[src/rtl/fifo_rd_drain.sv]
// Read-domain drain engine for an async FIFO: issues reads only when space is
// guaranteed, buffers the one-cycle read latency in two entries, frames bursts.
module fifo_rd_drain #(
  parameter int DATA_WIDTH = 8,
  parameter int BURST_LEN  = 4,
  parameter int CNT_WIDTH  = 16
) (
  input  logic                  rclk,
  input  logic                  rrst,
  input  logic                  en,
  input  logic                  fifo_empty,
  input  logic [DATA_WIDTH-1:0] fifo_rdata,
  input  logic                  fifo_read_error,
  output logic                  fifo_r_en,
  output logic                  m_valid,
  input  logic                  m_ready,
  output logic [DATA_WIDTH-1:0] m_data,
  output logic                  m_last,
  output logic [CNT_WIDTH-1:0]  rd_count,
  output logic                  err_sticky,
  output logic                  busy
);

  localparam int BEAT_W = (BURST_LEN > 1) ? $clog2(BURST_LEN) : 1;
  localparam logic [BEAT_W-1:0] LAST_BEAT = BEAT_W'(BURST_LEN - 1);

  typedef enum logic [1:0] {
    IDLE = 2'd0,
    RUN  = 2'd1,
    STOP = 2'd2
  } state_t;

  state_t                state_q, state_d;
  logic [1:0]            occ_q, occ_d;
  logic                  infl_q, infl_d;
  logic [DATA_WIDTH-1:0] buf0_q, buf0_d;
  logic [DATA_WIDTH-1:0] buf1_q, buf1_d;
  logic [BEAT_W-1:0]     beat_q, beat_d;
  logic [CNT_WIDTH-1:0]  rd_count_q, rd_count_d;
  logic                  err_q, err_d;

  logic                  hs;
  logic [1:0]            pending;
  logic [1:0]            occ_pop;

  // Stream handshake: m_valid/m_data/m_last hold until m_valid & m_ready on a rising edge.
  assign m_valid    = (occ_q != 2'd0);
  assign hs         = m_valid & m_ready;
  assign m_data     = buf0_q;
  assign m_last     = m_valid & (beat_q == LAST_BEAT);
  assign rd_count   = rd_count_q;
  assign err_sticky = err_q;
  assign busy       = (state_q != IDLE);

  always_comb begin
    state_d    = state_q;
    buf0_d     = buf0_q;
    buf1_d     = buf1_q;
    beat_d     = beat_q;
    rd_count_d = rd_count_q;

    // Words already committed to the buffer: stored plus the one arriving now.
    pending   = occ_q + {1'b0, infl_q};
    fifo_r_en = (state_q == RUN) & en & ~fifo_empty &
                ((pending <= 2'd1) | ((pending == 2'd2) & hs));

    case (state_q)
      IDLE:    if (en) state_d = RUN;
      RUN:     if (!en) state_d = STOP;
      STOP: begin
        if (en) state_d = RUN;
        else if ((occ_q == 2'd0) && !infl_q) state_d = IDLE;
      end
      default: state_d = IDLE;
    endcase

    // Entry 0 is always the head; a pop shifts entry 1 forward before the tail write.
    occ_pop = occ_q - {1'b0, hs};
    if (hs) buf0_d = buf1_q;
    if (infl_q) begin
      if (occ_pop == 2'd0) buf0_d = fifo_rdata;
      else                 buf1_d = fifo_rdata;
    end
    occ_d  = occ_pop + {1'b0, infl_q};
    infl_d = fifo_r_en;

    if (hs) begin
      beat_d     = (beat_q == LAST_BEAT) ? '0 : beat_q + BEAT_W'(1);
      rd_count_d = rd_count_q + CNT_WIDTH'(1);
    end

    err_d = err_q | fifo_read_error;
  end

  always_ff @(posedge rclk or posedge rrst) begin
    if (rrst) begin
      state_q    <= IDLE;
      occ_q      <= 2'd0;
      infl_q     <= 1'b0;
      buf0_q     <= '0;
      buf1_q     <= '0;
      beat_q     <= '0;
      rd_count_q <= '0;
      err_q      <= 1'b0;
    end else begin
      state_q    <= state_d;
      occ_q      <= occ_d;
      infl_q     <= infl_d;
      buf0_q     <= buf0_d;
      buf1_q     <= buf1_d;
      beat_q     <= beat_d;
      rd_count_q <= rd_count_d;
      err_q      <= err_d;
    end
  end

endmodule

[config.mk]
export PLATFORM = asap7
export DESIGN_NAME = fifo_rd_drain
export DESIGN_NICKNAME = d
export VERILOG_FILES = /design/src/rtl/fifo_rd_drain.sv
export SDC_FILE = /design/constraint.sdc
export NUM_CORES = 1
export LEC_CHECK = 0
export ABC_AREA = 1
export BUFFER_PORTS_ARGS = -buffer_cell BUFx2_ASAP7_75t_R
export CORE_ASPECT_RATIO = 1.5
export CORE_MARGIN = 2.5
export CORE_UTILIZATION = 57
export CORNER = TC
export DETAILED_ROUTE_END_ITERATION = 16
export HOLD_SLACK_MARGIN = 6.0
export PLACE_DENSITY_LB_ADDON = 0.2
export SYNTH_ARGS = -nofsm -noshare
export SYNTH_HDL_FRONTEND = slang
export SYNTH_SLANG_ARGS = --single-unit
[constraint.sdc]
# times in ps, capacitances in fF
create_clock -name rclk -period 300 [get_ports rclk]
set_clock_uncertainty 15 [all_clocks]
set_input_delay 15 -clock rclk [delete_from_list [all_inputs] [get_ports rclk]]
set_output_delay 15 -clock rclk [all_outputs]
set_load 5 [all_outputs]
[asap7_excerpts/config.mk]
# Excerpt of asap7/config.mk
# The design's config.mk overrides what is set with ?=.
export DONT_USE_CELLS          = *x1p*_ASAP7* *xp*_ASAP7*
export DONT_USE_CELLS          += SDF* ICG*
export IO_PLACER_H             ?= M4
export IO_PLACER_V             ?= M5
export PLACE_DENSITY ?= 0.60
export MIN_ROUTING_LAYER       ?= M2
export MIN_CLK_ROUTING_LAYER   ?= M4
export MAX_ROUTING_LAYER       ?= M7
[asap7_excerpts/tech.lef]
# Excerpt of asap7/lef/asap7_tech_1x_201209.lef
LAYER M1
  TYPE ROUTING ;
  DIRECTION VERTICAL ;
  PITCH 0.036 ;
  WIDTH 0.018 ;
END M1
LAYER M2
  TYPE ROUTING ;
  DIRECTION HORIZONTAL ;
  WIDTH 0.018 ;
  PITCH 0.045 0.036 ;
END M2
LAYER M3
  TYPE ROUTING ;
  DIRECTION VERTICAL ;
  PITCH 0.036 ;
  WIDTH 0.018 ;
END M3
LAYER M4
  TYPE ROUTING ;
  DIRECTION HORIZONTAL ;
  PITCH 0.048 ;
  WIDTH 0.024 ;
END M4
LAYER M5
  TYPE ROUTING ;
  DIRECTION VERTICAL ;
  PITCH 0.048 ;
  WIDTH 0.024 ;
END M5
LAYER M6
  TYPE ROUTING ;
  DIRECTION HORIZONTAL ;
  PITCH 0.064 ;
  WIDTH 0.032 ;
END M6
LAYER M7
  TYPE ROUTING ;
  DIRECTION VERTICAL ;
  PITCH 0.064 ;
  WIDTH 0.032 ;
  TYPE ROUTING ;
  DIRECTION VERTICAL ;
END M7
# Excerpt of asap7/lef/asap7sc7p5t_28_R_1x_220121a.lef
SITE asap7sc7p5t
  CLASS CORE ;
  SIZE 0.054 BY 0.270 ;
END asap7sc7p5t
[asap7_excerpts/setRC.tcl]
# Excerpt of asap7/setRC.tcl
# kohm/um and fF/um, for estimates until the routed wires are extracted.
set_layer_rc -layer M2 -resistance 4.62311E-02 -capacitance 1.84542E-01
set_layer_rc -layer M3 -resistance 3.63251E-02 -capacitance 1.53955E-01
set_layer_rc -layer M4 -resistance 2.03083E-02 -capacitance 1.89434E-01
set_layer_rc -layer M5 -resistance 1.93005E-02 -capacitance 1.71593E-01
set_layer_rc -layer M6 -resistance 1.18619E-02 -capacitance 1.76146E-01
set_layer_rc -layer M7 -resistance 1.25311E-02 -capacitance 1.47030E-01
set_wire_rc -signal -resistance 3.23151E-02 -capacitance 1.73323E-01
set_wire_rc -clock -resistance 5.13971E-02 -capacitance 1.44549E-01
[asap7_excerpts/cells.lib]
/* Excerpt of the cell library that the flow read, with its values unchanged. Cells: for some kinds
   of gate, the type with the most total area after synthesis of the first run. Some cells of the
   worst setup path after layout of the first run are included. Some of that path's arcs have their
   delay table, in full. Where several tables fit an arc's edges, the slowest sets its delay; tables
   that set no delay on this path are left out. Units and nominal conditions, the same in each file,
   are given once. Other cells, attributes and tables are omitted. */
/* asap7/lib/NLDM/asap7sc7p5t_INVBUF_RVT_TT_nldm_220122.lib.gz */
library (asap7sc7p5t_INVBUF_RVT_TT_nldm_211120) {
  delay_model : table_lookup;
  capacitive_load_unit (1,ff);
  leakage_power_unit : "1pW";
  time_unit : "1ps";
  voltage_unit : "1V";
  nom_temperature : 25;
  nom_voltage : 0.7;
  operating_conditions (PVT_0P7V_25C) {
    process : 1;
    temperature : 25;
    voltage : 0.7;
  }
  lu_table_template (delay_template_7x7_x1) {
    variable_1 : input_net_transition;
    variable_2 : total_output_net_capacitance;
  }
  cell (BUFx3_ASAP7_75t_R) {
    area : 0.08748;
    pin (Y) {
      direction : output;
      function : "A";
      timing () {
        related_pin : "A";
        timing_sense : positive_unate;
        timing_type : combinational;
        cell_fall (delay_template_7x7_x1) {
          index_1 ("5, 10, 20, 40, 80, 160, 320");
          index_2 ("1.44, 2.88, 5.76, 11.52, 23.04, 46.08, 92.16");
          values ( \
            "16.6395, 18.8667, 22.6254, 29.2754, 41.9648, 67.0208, 116.975", \
            "18.3329, 20.5664, 24.3236, 30.9962, 43.6936, 68.7655, 118.733", \
            "22.0225, 24.2364, 27.9728, 34.4761, 47.1618, 72.2073, 122.171", \
            "28.2286, 30.5576, 34.4179, 41.1153, 53.6814, 78.6843, 128.637", \
            "36.802, 39.3076, 43.3931, 50.3196, 63.009, 88.0221, 137.98", \
            "48.5232, 51.374, 55.7983, 62.9923, 75.8811, 100.929, 150.946", \
            "64.3952, 67.6884, 72.6856, 80.5673, 93.6845, 118.575, 168.232" \
          );
        }
      }
    }
    pin (A) {
      direction : input;
      capacitance : 0.62959;
      rise_capacitance : 0.62959;
      fall_capacitance : 0.629566;
    }
  }
}
/* asap7/lib/NLDM/asap7sc7p5t_SEQ_RVT_TT_nldm_220123.lib */
library (asap7sc7p5t_SEQ_RVT_TT_nldm_220123) {
  cell (DFFASRHQNx1_ASAP7_75t_R) {
    area : 0.37908;
    leakage_power () {
      value : 288.555;
    }
    pin (QN) {
      direction : output;
      function : "IQN";
    }
    pin (CLK) {
      direction : input;
      capacitance : 0.462899;
      rise_capacitance : 0.462899;
      fall_capacitance : 0.461096;
    }
    pin (D) {
      direction : input;
      capacitance : 0.561679;
      rise_capacitance : 0.561679;
      fall_capacitance : 0.558755;
    }
    pin (RESETN) {
      direction : input;
      capacitance : 0.73979;
      rise_capacitance : 0.73979;
      fall_capacitance : 0.737324;
    }
    pin (SETN) {
      direction : input;
      capacitance : 1.07945;
      rise_capacitance : 1.07724;
      fall_capacitance : 1.07945;
    }
    ff (IQN,IQNN) {
      clear : "!SETN";
      clocked_on : "CLK";
      next_state : "!D";
      preset : "!RESETN";
    }
  }
}
/* asap7/lib/NLDM/asap7sc7p5t_SIMPLE_RVT_TT_nldm_211120.lib.gz */
library (asap7sc7p5t_SIMPLE_RVT_TT_nldm_211120) {
  lu_table_template (delay_template_7x7_x1) {
    variable_1 : input_net_transition;
    variable_2 : total_output_net_capacitance;
  }
  cell (NAND2x1_ASAP7_75t_R) {
    area : 0.08748;
    leakage_power () {
      value : 91.2355;
    }
    pin (Y) {
      direction : output;
      function : "(!A) + (!B)";
    }
    pin (A) {
      direction : input;
      capacitance : 0.990183;
      rise_capacitance : 0.990183;
      fall_capacitance : 0.953971;
    }
    pin (B) {
      direction : input;
      capacitance : 0.990331;
      rise_capacitance : 0.988843;
      fall_capacitance : 0.990331;
    }
  }
  cell (XOR2x2_ASAP7_75t_R) {
    area : 0.16038;
    leakage_power () {
      value : 239.295;
    }
    pin (Y) {
      direction : output;
      function : "(A * !B) + (!A * B)";
      timing () {
        related_pin : "A";
        timing_sense : negative_unate;
        timing_type : combinational;
        when : "B";
        cell_rise (delay_template_7x7_x1) {
          index_1 ("5, 10, 20, 40, 80, 160, 320");
          index_2 ("1.44, 2.88, 5.76, 11.52, 23.04, 46.08, 92.16");
          values ( \
            "32.1664, 35.9781, 42.4961, 54.3811, 77.389, 123.055, 214.219", \
            "33.7981, 37.603, 44.1245, 56.008, 79.0165, 124.686, 215.851", \
            "37.0541, 40.8184, 47.3287, 59.2474, 82.2672, 127.932, 219.091", \
            "42.2355, 46.0374, 52.5525, 64.4496, 87.4534, 133.127, 224.293", \
            "49.7168, 53.4988, 60.0022, 71.8853, 94.9062, 140.581, 231.742", \
            "60.4818, 64.2792, 70.7983, 82.6947, 105.759, 151.316, 242.581", \
            "75.8531, 79.6903, 86.2592, 98.2232, 121.258, 166.924, 257.978" \
          );
        }
      }
    }
    pin (A) {
      direction : input;
      capacitance : 0.920837;
      rise_capacitance : 0.839147;
      fall_capacitance : 0.920837;
    }
    pin (B) {
      direction : input;
      capacitance : 0.972031;
      rise_capacitance : 0.972031;
      fall_capacitance : 0.964337;
    }
  }
}
# The excerpt's cells in the synthesized netlist of the first run
# cell n area_um2
set synth_cell_usage {}
lappend synth_cell_usage {DFFASRHQNx1 40 15.163}
lappend synth_cell_usage {NAND2x1 28 2.449}
lappend synth_cell_usage {XOR2x2 15 2.406}
lappend synth_cell_usage {{other types (23)} 139 12.480}
lappend synth_cell_usage {{all cells} 222 32.499}

# Worst setup path after layout of the first run, arc by arc
# With extracted wires. A load is pins plus wire; the timer also models wire resistance, so a delay can differ from the table's value at that load.
dict set report layout_path_start {
  kind {reg2out}
  launch_clk_at_ps 52.4
}
# cell pins edge_in_out input_wire_delay_ps input_slew_ps load_fF arc_delay_ps
set layout_path_arcs {}
lappend layout_path_arcs {DFFASRHQNx1 {CLK to QN} {rise to rise} 0.0 35.1 2.12 69.7}
lappend layout_path_arcs {BUFx3 {A to Y} {rise to rise} 0.2 33.0 3.69 27.3}
lappend layout_path_arcs {NOR2x1 {B to Y} {rise to fall} 0.2 15.9 1.08 12.0}
lappend layout_path_arcs {XOR2x2 {A to Y} {fall to rise} 0.1 14.4 0.65 33.2}
lappend layout_path_arcs {OA21x2 {B to Y} {rise to rise} 0.0 9.4 1.44 22.7}
lappend layout_path_arcs {NOR2x1 {B to Y} {rise to fall} 0.2 12.3 1.48 12.4}
lappend layout_path_arcs {BUFx3 {A to Y} {fall to fall} 0.1 16.0 5.30 25.5}
dict set report layout_capture {
  arrival_time_ps 256.9
  required_ps 270.0
  path_slack_ps 13.1
}

==> flow_summary.yaml, run 1 <==
critical_path:
  worst_path_max_delay_cell: "DFFASRHQNx1"
  cp.buffers_inverters: 2
  timing.critical_path.fanout_max: 4
  cp-end-kind: "output port"
  cp_delay_by_family_top: "flip-flops"
  crit_path_start_kind: "register"
  category_of_the_critical_setup_timing_path: "reg2out"
  worstPathArrival_ps: 257
  crit_chain: "BUFx3 > NOR2x1 > XOR2x2 > OA21x2 > NOR2x1 > BUFx3"
  critical_path_required_ps: 270
  max_stage_delay_ps: 70
timing:
  setup_violators_final: 0
  slew_headroom: 0.552
  post-route-min-period_ps: 287
  worst_pin_slew_ps: 143
  finalMaxSlewViolations: 0
  fmax_mhz: 3490
  final_hold_viol_count: 0
  layout_setup_ws_ps: 13.1
  layout_worst_path_cycle_share: 0.956
  setup_repair_after_global_routing_missed_its_margin: "no"
  totalNegativeSetupSlack_ps: 0
  final.hold.worst_slack_ps: 12.2
power_and_ir_drop:
  intPower_uw: 476
  share_comb_of_total_power: 0.522
  vdd_ir_drop_max_mv: 4.19
  power_frac_seq: 0.344
  switching_share: 0.400
  clock_power_share: 0.134
  net-switching-power_uw: 317
  power.leakage_uw: 0.0321
  cellPowerDensity_nw_per_um2: 17800
worst_hold_path:
  class_of_the_worst_hold_path: "in2reg"
grt:
  grt_remaining_overflow: 0
  first_global_vias: 2169
  grt_pass1_wl_um: 1030
  largest_net_degree_at_the_start_of_global_routing: 25
  global_route.usage.total: 0.0506
placement:
  post-dp-hpwl_um: 460
  postPlaceCellArea_um2: 39.4
  dpl_worst_slack_ps: 25.6
  gpl.final_weighted_congestion: 0.513
  dp.cells: 372
  number_of_i_o_port_buffers: 42
routing:
  drt_drc_violations_left: 0
  avgViaCountPerCell: 5.23
  detail_route.first_pass.iterations: 4
  m4RoutedLength_um: 50
  via_count: 2271
  route.m3.wl_um: 357
  detail-route-antenna-nets: 0
  totalWireLength_um: 647
  dr.first_iter.drc_count: 22
  detail_route.wl_per_cell_um: 1.49
  m2_length_um: 210
clock_tree:
  clock_sink_count: 40
  clk_path_buf_depth: 2
  clkLatencyLatePin_ps: 53
  clock_tree.root_cell: "BUFx2"
  cts_tree: "built"
  cts_made_buffers: 5
  ctsHtreeMaxLevel: 2
  cts.reportedPaths.clkPinSlew_ps: 37
die:
  coreArea_um2: 54.4
  die_w_um: 11.2
  die_h_um: 14.2
  number_of_i_o_pins: 43
  die-area_um2: 159
  std_cell_rows: 33
  initial_core_util: 0.598
finish:
  ratio_of_cells_with_drive_above_1_in_the_final_layout: 0.410
  most_common_library_cell_in_the_layout_ignoring_fill_and_taps: "BUFx2"
  final_nets: 381
  final_area_um2: 44.5
  highest_count_cells_in_the_layout_ignoring_fill_and_taps: "BUFx2, DFFASRHQNx1, TIEHIx1, INVx1, NAND2x1"
  area_delta_synth_final_pct: 36.9
  fin_cells: 434
  antenna-diode-count: 0
synth:
  number_of_synthesized_register_bits: 40
  synth.yosys.warnings: 1
  synth.avg_cell_area_um2: 0.146
  synth.lib_cells_used.distinct: 26
  synth_seq_area_share: 0.467
  synthesis.area_um2: 32.5
  postSynthCellCount: 222
job:
  maxCapViolations: 0
run_status:
  run_status: "finished, final reports clean"
[registers in the layout (all words and copies together) (netlist names)]
signal      count
rd_count       16
buf1_q          8
m_data          8
beat_q          2
occ_q           2
state_q         2
err_sticky      1
infl_q          1
[metal layers]
metal	share of wire	vias to the layer above	global-route usage
M1	-	928	-
M2	0.32	1204	0.0925
M3	0.55	108	0.118
M4	0.077	31	0.0183
M5	0.045	0	0.0145
M6	0	0	0
M7	0	-	0
[final timing paths]
check                                              from  cells past startpoint  slack (ps)                       to
worst max-delay path                 occ_q[0]$_DFF_PP0_                      6          13                fifo_r_en
worst min-delay path                                 en                      6          12   state_q[1]$_DFFE_PP0P_
worst max register to register       occ_q[1]$_DFF_PP0_                      5          14    buf1_q[0]$_DFFE_PP0P_
worst min register to register  rd_count[9]$_DFFE_PP0P_                      1          48  rd_count[9]$_DFFE_PP0P_
max in group asynchronous                          rrst                      6         224    beat_q[0]$_DFFE_PP0P_
min in group asynchronous                          rrst                      6          15     err_sticky$_DFF_PP0_
[layout make-up]
type,count,area [um^2]
clock buffer,8,0.948
fill,252,9.87
inverter,40,1.76
multi-input combinational,135,15.0
sequential,40,15.2
tap,66,1.92
tie,40,1.75
timing repair buffer,105,7.98
[Yosys cell counts (all sizes together)]
library cell | instances | area share
TIEHI | 1 | 0.0013
OAI21 | 1 | 0.0036
OA21 | 10 | 0.031
AND4 | 2 | 0.0063
INV | 40 | 0.054
AND3 | 2 | 0.0054
OR3 | 17 | 0.046
BUF | 6 | 0.017
XOR2 | 15 | 0.074
AOI21 | 5 | 0.018
AO31 | 1 | 0.0072
NAND3 | 13 | 0.064
NOR3 | 3 | 0.019
AND2 | 3 | 0.0081
DFFASRHQN | 40 | 0.47
OR2 | 2 | 0.0054
OR4 | 2 | 0.0067
NAND2 | 31 | 0.089
NOR2 | 28 | 0.077
[power groups by stage]
stage                     Sequential [uW]  Combinational [uW]  Clock [uW]
final                                 273                 414         106
after global routing                  277                 432         112
after CTS                             274                 405         107
after detailed placement              280                 368           0
after global placement                280                 365           0
after floorplan                       279                 294           0
[worst min-delay path: cells and delay by family]
kind	cells	cell delay [ps]
AND/OR/NAND/NOR	1	16
buffers and inverters	5	70
[metrics by stage]
stage / util / power [uW]
4_1_cts: 0.810 / 785
3_3_place_gp: 0.725 / 645
5_1_grt: 0.818 / 822
3_5_place_dp: 0.725 / 649
2_1_floorplan: - / 573
6_report: 0.818 / 793
[what timing repair did]
action / 4_1_cts / 5_1_grt
endpoints found under the setup margin: 1 / 1
setup buffers: 4 / 4
hold endpoints to repair: 62 / 1
pin swaps: 0 / 2
gates resized for setup: 1 / 0
hold buffers: 45 / 1
[cells by family (layout without fill, tap and decap cells)]
| kind of cell | after synthesis | in the layout | share of synthesized area |
|---|---|---|---|
| flip-flops | 40 | 40 | 0.467 |
| XOR/XNOR | 15 | 15 | 0.0740 |
| other | 1 | 40 | 0.00135 |
| AO/OA/AOI/OAI | 17 | 17 | 0.0601 |
| buffers and inverters | 46 | 153 | 0.0713 |
| AND/OR/NAND/NOR | 103 | 103 | 0.327 |
(Power assumes the default switching activity.)
==> inputs of run 2 (changes only) <==
CORE_UTILIZATION = 25   (was 57)
==> run 2 against run 1 <==
Effect of this change:
- flip-flop and latch count is the same
- wire length is 5.9% higher
- critical path depth is the same
- combinational power down 1%
- critical endpoint unchanged
- largest power group unchanged
- count of clock-buffer cells in the layout down 1
- highest routed layer unchanged
==> flow_summary.yaml, run 2 (same netlist as run 1, synthesis figures left out) <==
timing:
  final_hold_viol_count: 0
  final.hold.worst_slack_ps: 11.4
  worst_pin_slew_ps: 125
  setup_repair_after_global_routing_missed_its_margin: "no"
  slew_headroom: 0.608
  layout_setup_ws_ps: 13.6
  post-route-min-period_ps: 286
  setup_violators_final: 0
  layout_worst_path_cycle_share: 0.955
  fmax_mhz: 3490
  finalMaxSlewViolations: 0
die:
  die-area_um2: 271
  std_cell_rows: 50
  die_h_um: 19.0
  initial_core_util: 0.261
  die_w_um: 14.3
  number_of_i_o_pins: 43
  coreArea_um2: 125
clock_tree:
  ctsHtreeMaxLevel: 2
  cts_tree: "built"
  clk_path_buf_depth: 2
  clkLatencyLatePin_ps: 57
  clock_tree.root_cell: "BUFx4"
  cts_made_buffers: 5
  clock_sink_count: 40
  cts.reportedPaths.clkPinSlew_ps: 22
routing:
  avgViaCountPerCell: 4.83
  detail-route-antenna-nets: 0
  dr.first_iter.drc_count: 24
  drt_drc_violations_left: 0
  detail_route.wl_per_cell_um: 1.48
  totalWireLength_um: 685
  via_count: 2240
  detail_route.first_pass.iterations: 2
placement:
  number_of_i_o_port_buffers: 42
  post-dp-hpwl_um: 509
  dp.cells: 405
  postPlaceCellArea_um2: 40.4
  dpl_worst_slack_ps: 27.4
  gpl.final_weighted_congestion: 0.524
finish:
  final_core_utilization: 0.362
  final-seq-area_um2: 15.2
  area_delta_synth_final_pct: 38.9
  ratio_of_cells_with_drive_above_1_in_the_final_layout: 0.404
  largest_reg_flops: 16
  fillers: 658
  highest_count_cells_in_the_layout_ignoring_fill_and_taps: "BUFx2, DFFASRHQNx1, TIEHIx1, INVx1, NAND2x1"
  antenna-diode-count: 0
  final_nets: 378
  most_common_library_cell_in_the_layout_ignoring_fill_and_taps: "BUFx2"
  final_area_um2: 45.1
  multiInputGateArea_um2: 15.0
  fin_cells: 464
critical_path:
  max_stage_delay_ps: 66
  crit_path_start_kind: "register"
  cp-end-kind: "output port"
  timing.critical_path.fanout_max: 3
  crit_chain: "BUFx3 > NOR2x1 > XOR2x2 > OA21x2 > NOR2x1 > BUFx3"
  category_of_the_critical_setup_timing_path: "reg2out"
  worst_path_max_delay_cell: "DFFASRHQNx1"
  worstPathArrival_ps: 256
  critical_path_required_ps: 270
grt:
  largest_net_degree_at_the_start_of_global_routing: 41
  global_route.usage.total: 0.0318
  first_global_vias: 2199
  grt_pass1_wl_um: 1100
  grt_remaining_overflow: 0
power_and_ir_drop:
  intPower_uw: 467
  share_comb_of_total_power: 0.523
  clock_power_share: 0.126
  vdd_ir_drop_max_mv: 3.39
  cellPowerDensity_nw_per_um2: 17300
  power.leakage_uw: 0.0318
  power_frac_seq: 0.352
  net-switching-power_uw: 314
  switching_share: 0.402
job:
  maxCapViolations: 0
run_status:
  run_status: "finished, final reports clean"
worst_hold_path:
  class_of_the_worst_hold_path: "in2reg"
-- run 2: per-stage QoR --
step / TNS [ps] / power [uW]
finish: 0 / 781
floorplan: 0 / 573
CTS: -1.10 / 781
global placement: 0 / 652
detailed placement: 0 / 653
global route: 0 / 818
-- run 2: metal layers --
| layer | wire length, um | share of wire | GRT usage | up-vias |
|---|---|---|---|---|
| M7 | 0 | 0 | 0 | - |
| M6 | 0 | 0 | 0 | 0 |
| M5 | 27 | 0.039 | 0.0142 | 0 |
| M4 | 41 | 0.060 | 0.0127 | 25 |
| M3 | 354 | 0.52 | 0.0659 | 59 |
| M2 | 261 | 0.38 | 0.0618 | 1235 |
| M1 | - | - | - | 921 |
-- run 2: path summary, 6_finish.rpt --
path	start	end	slack [ps]	cells past startpoint
setup / recovery	occ_q[0]$_DFF_PP0_	fifo_r_en	14	6
hold / removal	en	state_q[1]$_DFFE_PP0P_	11	6
setup reg to reg	rd_count[3]$_DFFE_PP0P_	rd_count[9]$_DFFE_PP0P_	31	6
hold reg to reg	rd_count[9]$_DFFE_PP0P_	rd_count[9]$_DFFE_PP0P_	48	1
max in group asynchronous	rrst	rd_count[10]$_DFFE_PP0P_	221	5
min in group asynchronous	rrst	rd_count[15]$_DFFE_PP0P_	15	5
-- run 2: area by class of cell --
class,instances,area share
repair buffers,102,0.172
tie cells,40,0.0388
clock buffers,7,0.0174
inverters,40,0.0391
well taps,100,0.0646
flip-flops and latches,40,0.336
multi-input cells,135,0.332
-- run 2: power groups by stage --
stage	combinational, uW	sequential [uW]	clock [uW]
after floorplan	294	279	0
final	408	275	98.1
after detailed placement	371	282	0
after global placement	370	282	0
after CTS	402	277	102
after global routing	432	279	107
-- run 2: repair_timing --
action	CTS	global route
endpoints found under the setup margin	1	1
hold buffers	45	0
setup buffers	2	5
resized for setup	1	0
endpoints found under the hold margin	61	0
pin swaps	0	1
-- run 2: worst max-delay path, delay by kind of cell, from the launching register on --
kind | cells | cell delay (ps)
AO/OA/AOI/OAI | 1 | 23
XOR/XNOR | 1 | 35
buffers and inverters | 2 | 51
flip-flops | 1 | 66
AND/OR/NAND/NOR | 2 | 24
==> inputs of run 3 (changes only) <==
MAX_ROUTING_LAYER = M5   (was unset)
==> run 3 against run 2 <==
Effect of this change:
- global-route usage grew 0.90 points
- sequential power is essentially flat
- count of clock-buffer cells in the layout is the same
- total power grew 1.0%
- sequential share of layout area shrank 0.19 points
- non-clock buffer count grew 2
- setup slack gained 5.8 ps
- register-to-register slack is essentially flat
- clock power grew 8%
- highest routed layer unchanged
- flip-flop and latch count is the same
==> flow_summary.yaml, run 3 (same netlist as run 1, synthesis figures left out) <==
clock_tree:
  clkLatencyLatePin_ps: 57
  cts_tree: "built"
  clock_tree.root_cell: "BUFx4"
  cts.reportedPaths.clkPinSlew_ps: 23
  ctsHtreeMaxLevel: 2
  clk_path_buf_depth: 2
  cts_made_buffers: 5
  clock_sink_count: 40
finish:
  antenna-diode-count: 0
  most_common_library_cell_in_the_layout_ignoring_fill_and_taps: "BUFx2"
  area_delta_synth_final_pct: 39.7
  final_nets: 380
  final_area_um2: 45.4
  largest_reg_flops: 16
  highest_count_cells_in_the_layout_ignoring_fill_and_taps: "BUFx2, DFFASRHQNx1, TIEHIx1, INVx1, NAND2x1"
  ratio_of_cells_with_drive_above_1_in_the_final_layout: 0.409
  fillers: 675
timing:
  worst_pin_slew_ps: 123
  final_hold_viol_count: 0
  finalMaxSlewViolations: 0
  setup_repair_after_global_routing_missed_its_margin: "no"
  layout_worst_path_cycle_share: 0.935
  slew_headroom: 0.615
  setup_violators_final: 0
  post-route-min-period_ps: 281
  fmax_mhz: 3560
die:
  coreArea_um2: 125
  std_cell_rows: 50
  die-area_um2: 271
  number_of_i_o_pins: 43
  initial_core_util: 0.261
  die_w_um: 14.3
  die_h_um: 19.0
routing:
  m4RoutedLength_um: 53
  avgViaCountPerCell: 4.72
  maxUsedRoutingLayer: "M5"
  detail-route-antenna-nets: 0
  drt_drc_violations_left: 0
  route.m3.wl_um: 357
  detail_route.wl_per_cell_um: 1.45
  via_count: 2202
  totalWireLength_um: 677
  detail_route.first_pass.iterations: 3
  m2_length_um: 243
  dr.first_iter.drc_count: 33
placement:
  post-dp-hpwl_um: 506
  gpl.final_weighted_congestion: 0.562
  postPlaceCellArea_um2: 40.4
  number_of_i_o_port_buffers: 42
worst_hold_path:
  worst_hold_startpoint: "en"
  class_of_the_worst_hold_path: "in2reg"
  min_to: "state_q[1]$_DFFE_PP0P_"
  timing.hold.worst_path_depth: 6
grt:
  global_route.usage.total: 0.0408
  grt_remaining_overflow: 0
  grt_pass1_wl_um: 1110
  largest_net_degree_at_the_start_of_global_routing: 41
  first_global_vias: 2220
critical_path:
  timing.reg2reg.setup_slack_ps: 33
  critical_path_required_ps: 270
  worstPathArrival_ps: 251
  category_of_the_critical_setup_timing_path: "reg2out"
  timing.critical_path.fanout_max: 3
  worst_r2r_endpoint: "rd_count[9]$_DFFE_PP0P_"
  cp-end-kind: "output port"
  crit_path_start_kind: "register"
  r2r.worst_path.cells: 6
  r2r_start: "rd_count[3]$_DFFE_PP0P_"
power_and_ir_drop:
  cellPowerDensity_nw_per_um2: 17400
  design_power_total_uw: 789
  vdd_ir_drop_max_mv: 4.52
  power.leakage_uw: 0.0322
run_status:
  run_status: "finished, final reports clean"
job:
  maxCapViolations: 0
## run 3: layout make-up
type | instances | area, um^2 | area share
clock buffers | 7 | 0.860 | 0.0189
clock inverters | 1 | 0.0729 | 0.00161
inverters | 40 | 1.76 | 0.0389
multi-input cells | 135 | 15.0 | 0.330
flip-flops and latches | 40 | 15.2 | 0.334
well taps | 100 | 2.92 | 0.0642
tie cells | 40 | 1.75 | 0.0385
repair buffers | 104 | 7.90 | 0.174
## run 3: timing repair
item / CTS / global route
endpoints found under the hold margin: 63 / 0
hold buffers: 45 / 0
setup buffers: 2 / 7
pin swaps: 1 / 1
gates resized for setup: 1 / 0
setup endpoints to repair: 1 / 1
## run 3: metal layers
metal / up-vias / GRT usage
M1: 926 / -
M5: 0 / 0.0125
M4: 26 / 0.0140
M7: - / -
M3: 68 / 0.0664
M2: 1182 / 0.0594
M6: 0 / -
## run 3: worst max-delay path, cell delays in order, from the launching register on
cell         delay, ps
DFFASRHQNx1         62
BUFx3               24
NOR2x1              12
XOR2x2              35
OA21x2              23
NOR2x1              12
BUFx3               25
## run 3: through the flow
stage | instances | utilization | setup slack (ps) | setup TNS (ps) | hold WS [ps]
after detailed placement | 405 | 0.324 | 27.0 | 0 | 25.5
after CTS | 460 | 0.359 | -1.96 | -1.96 | 7.62
final | 467 | 0.364 | 19.5 | 0 | 10.8
after floorplan | 261 | - | 22.3 | 0 | 6.78
after global routing | 467 | 0.364 | 5.93 | 0 | 10.3
after global placement | 405 | 0.324 | 28.9 | 0 | 25.3
## run 3: worst max-delay path by stage
stage	from	end	cells past startpoint
finish	occ_q[0]$_DFF_PP0_	fifo_r_en	6
global route	occ_q[0]$_DFF_PP0_	fifo_r_en	6
CTS	occ_q[0]$_DFF_PP0_	fifo_r_en	6
detailed placement	occ_q[0]$_DFF_PP0_	m_data[2]$_DFF_PP0_	5
global placement	rd_count[2]$_DFFE_PP0P_	rd_count[9]$_DFFE_PP0P_	6
floorplan	occ_q[1]$_DFF_PP0_	infl_q$_DFF_PP0_	5
## run 3: where the power goes
part,internal (uW),switching [uW],leakage (uW)
registers,231,42.9,0.00727
clock network,53.7,52.2,0.00115
logic,189,220,0.0237
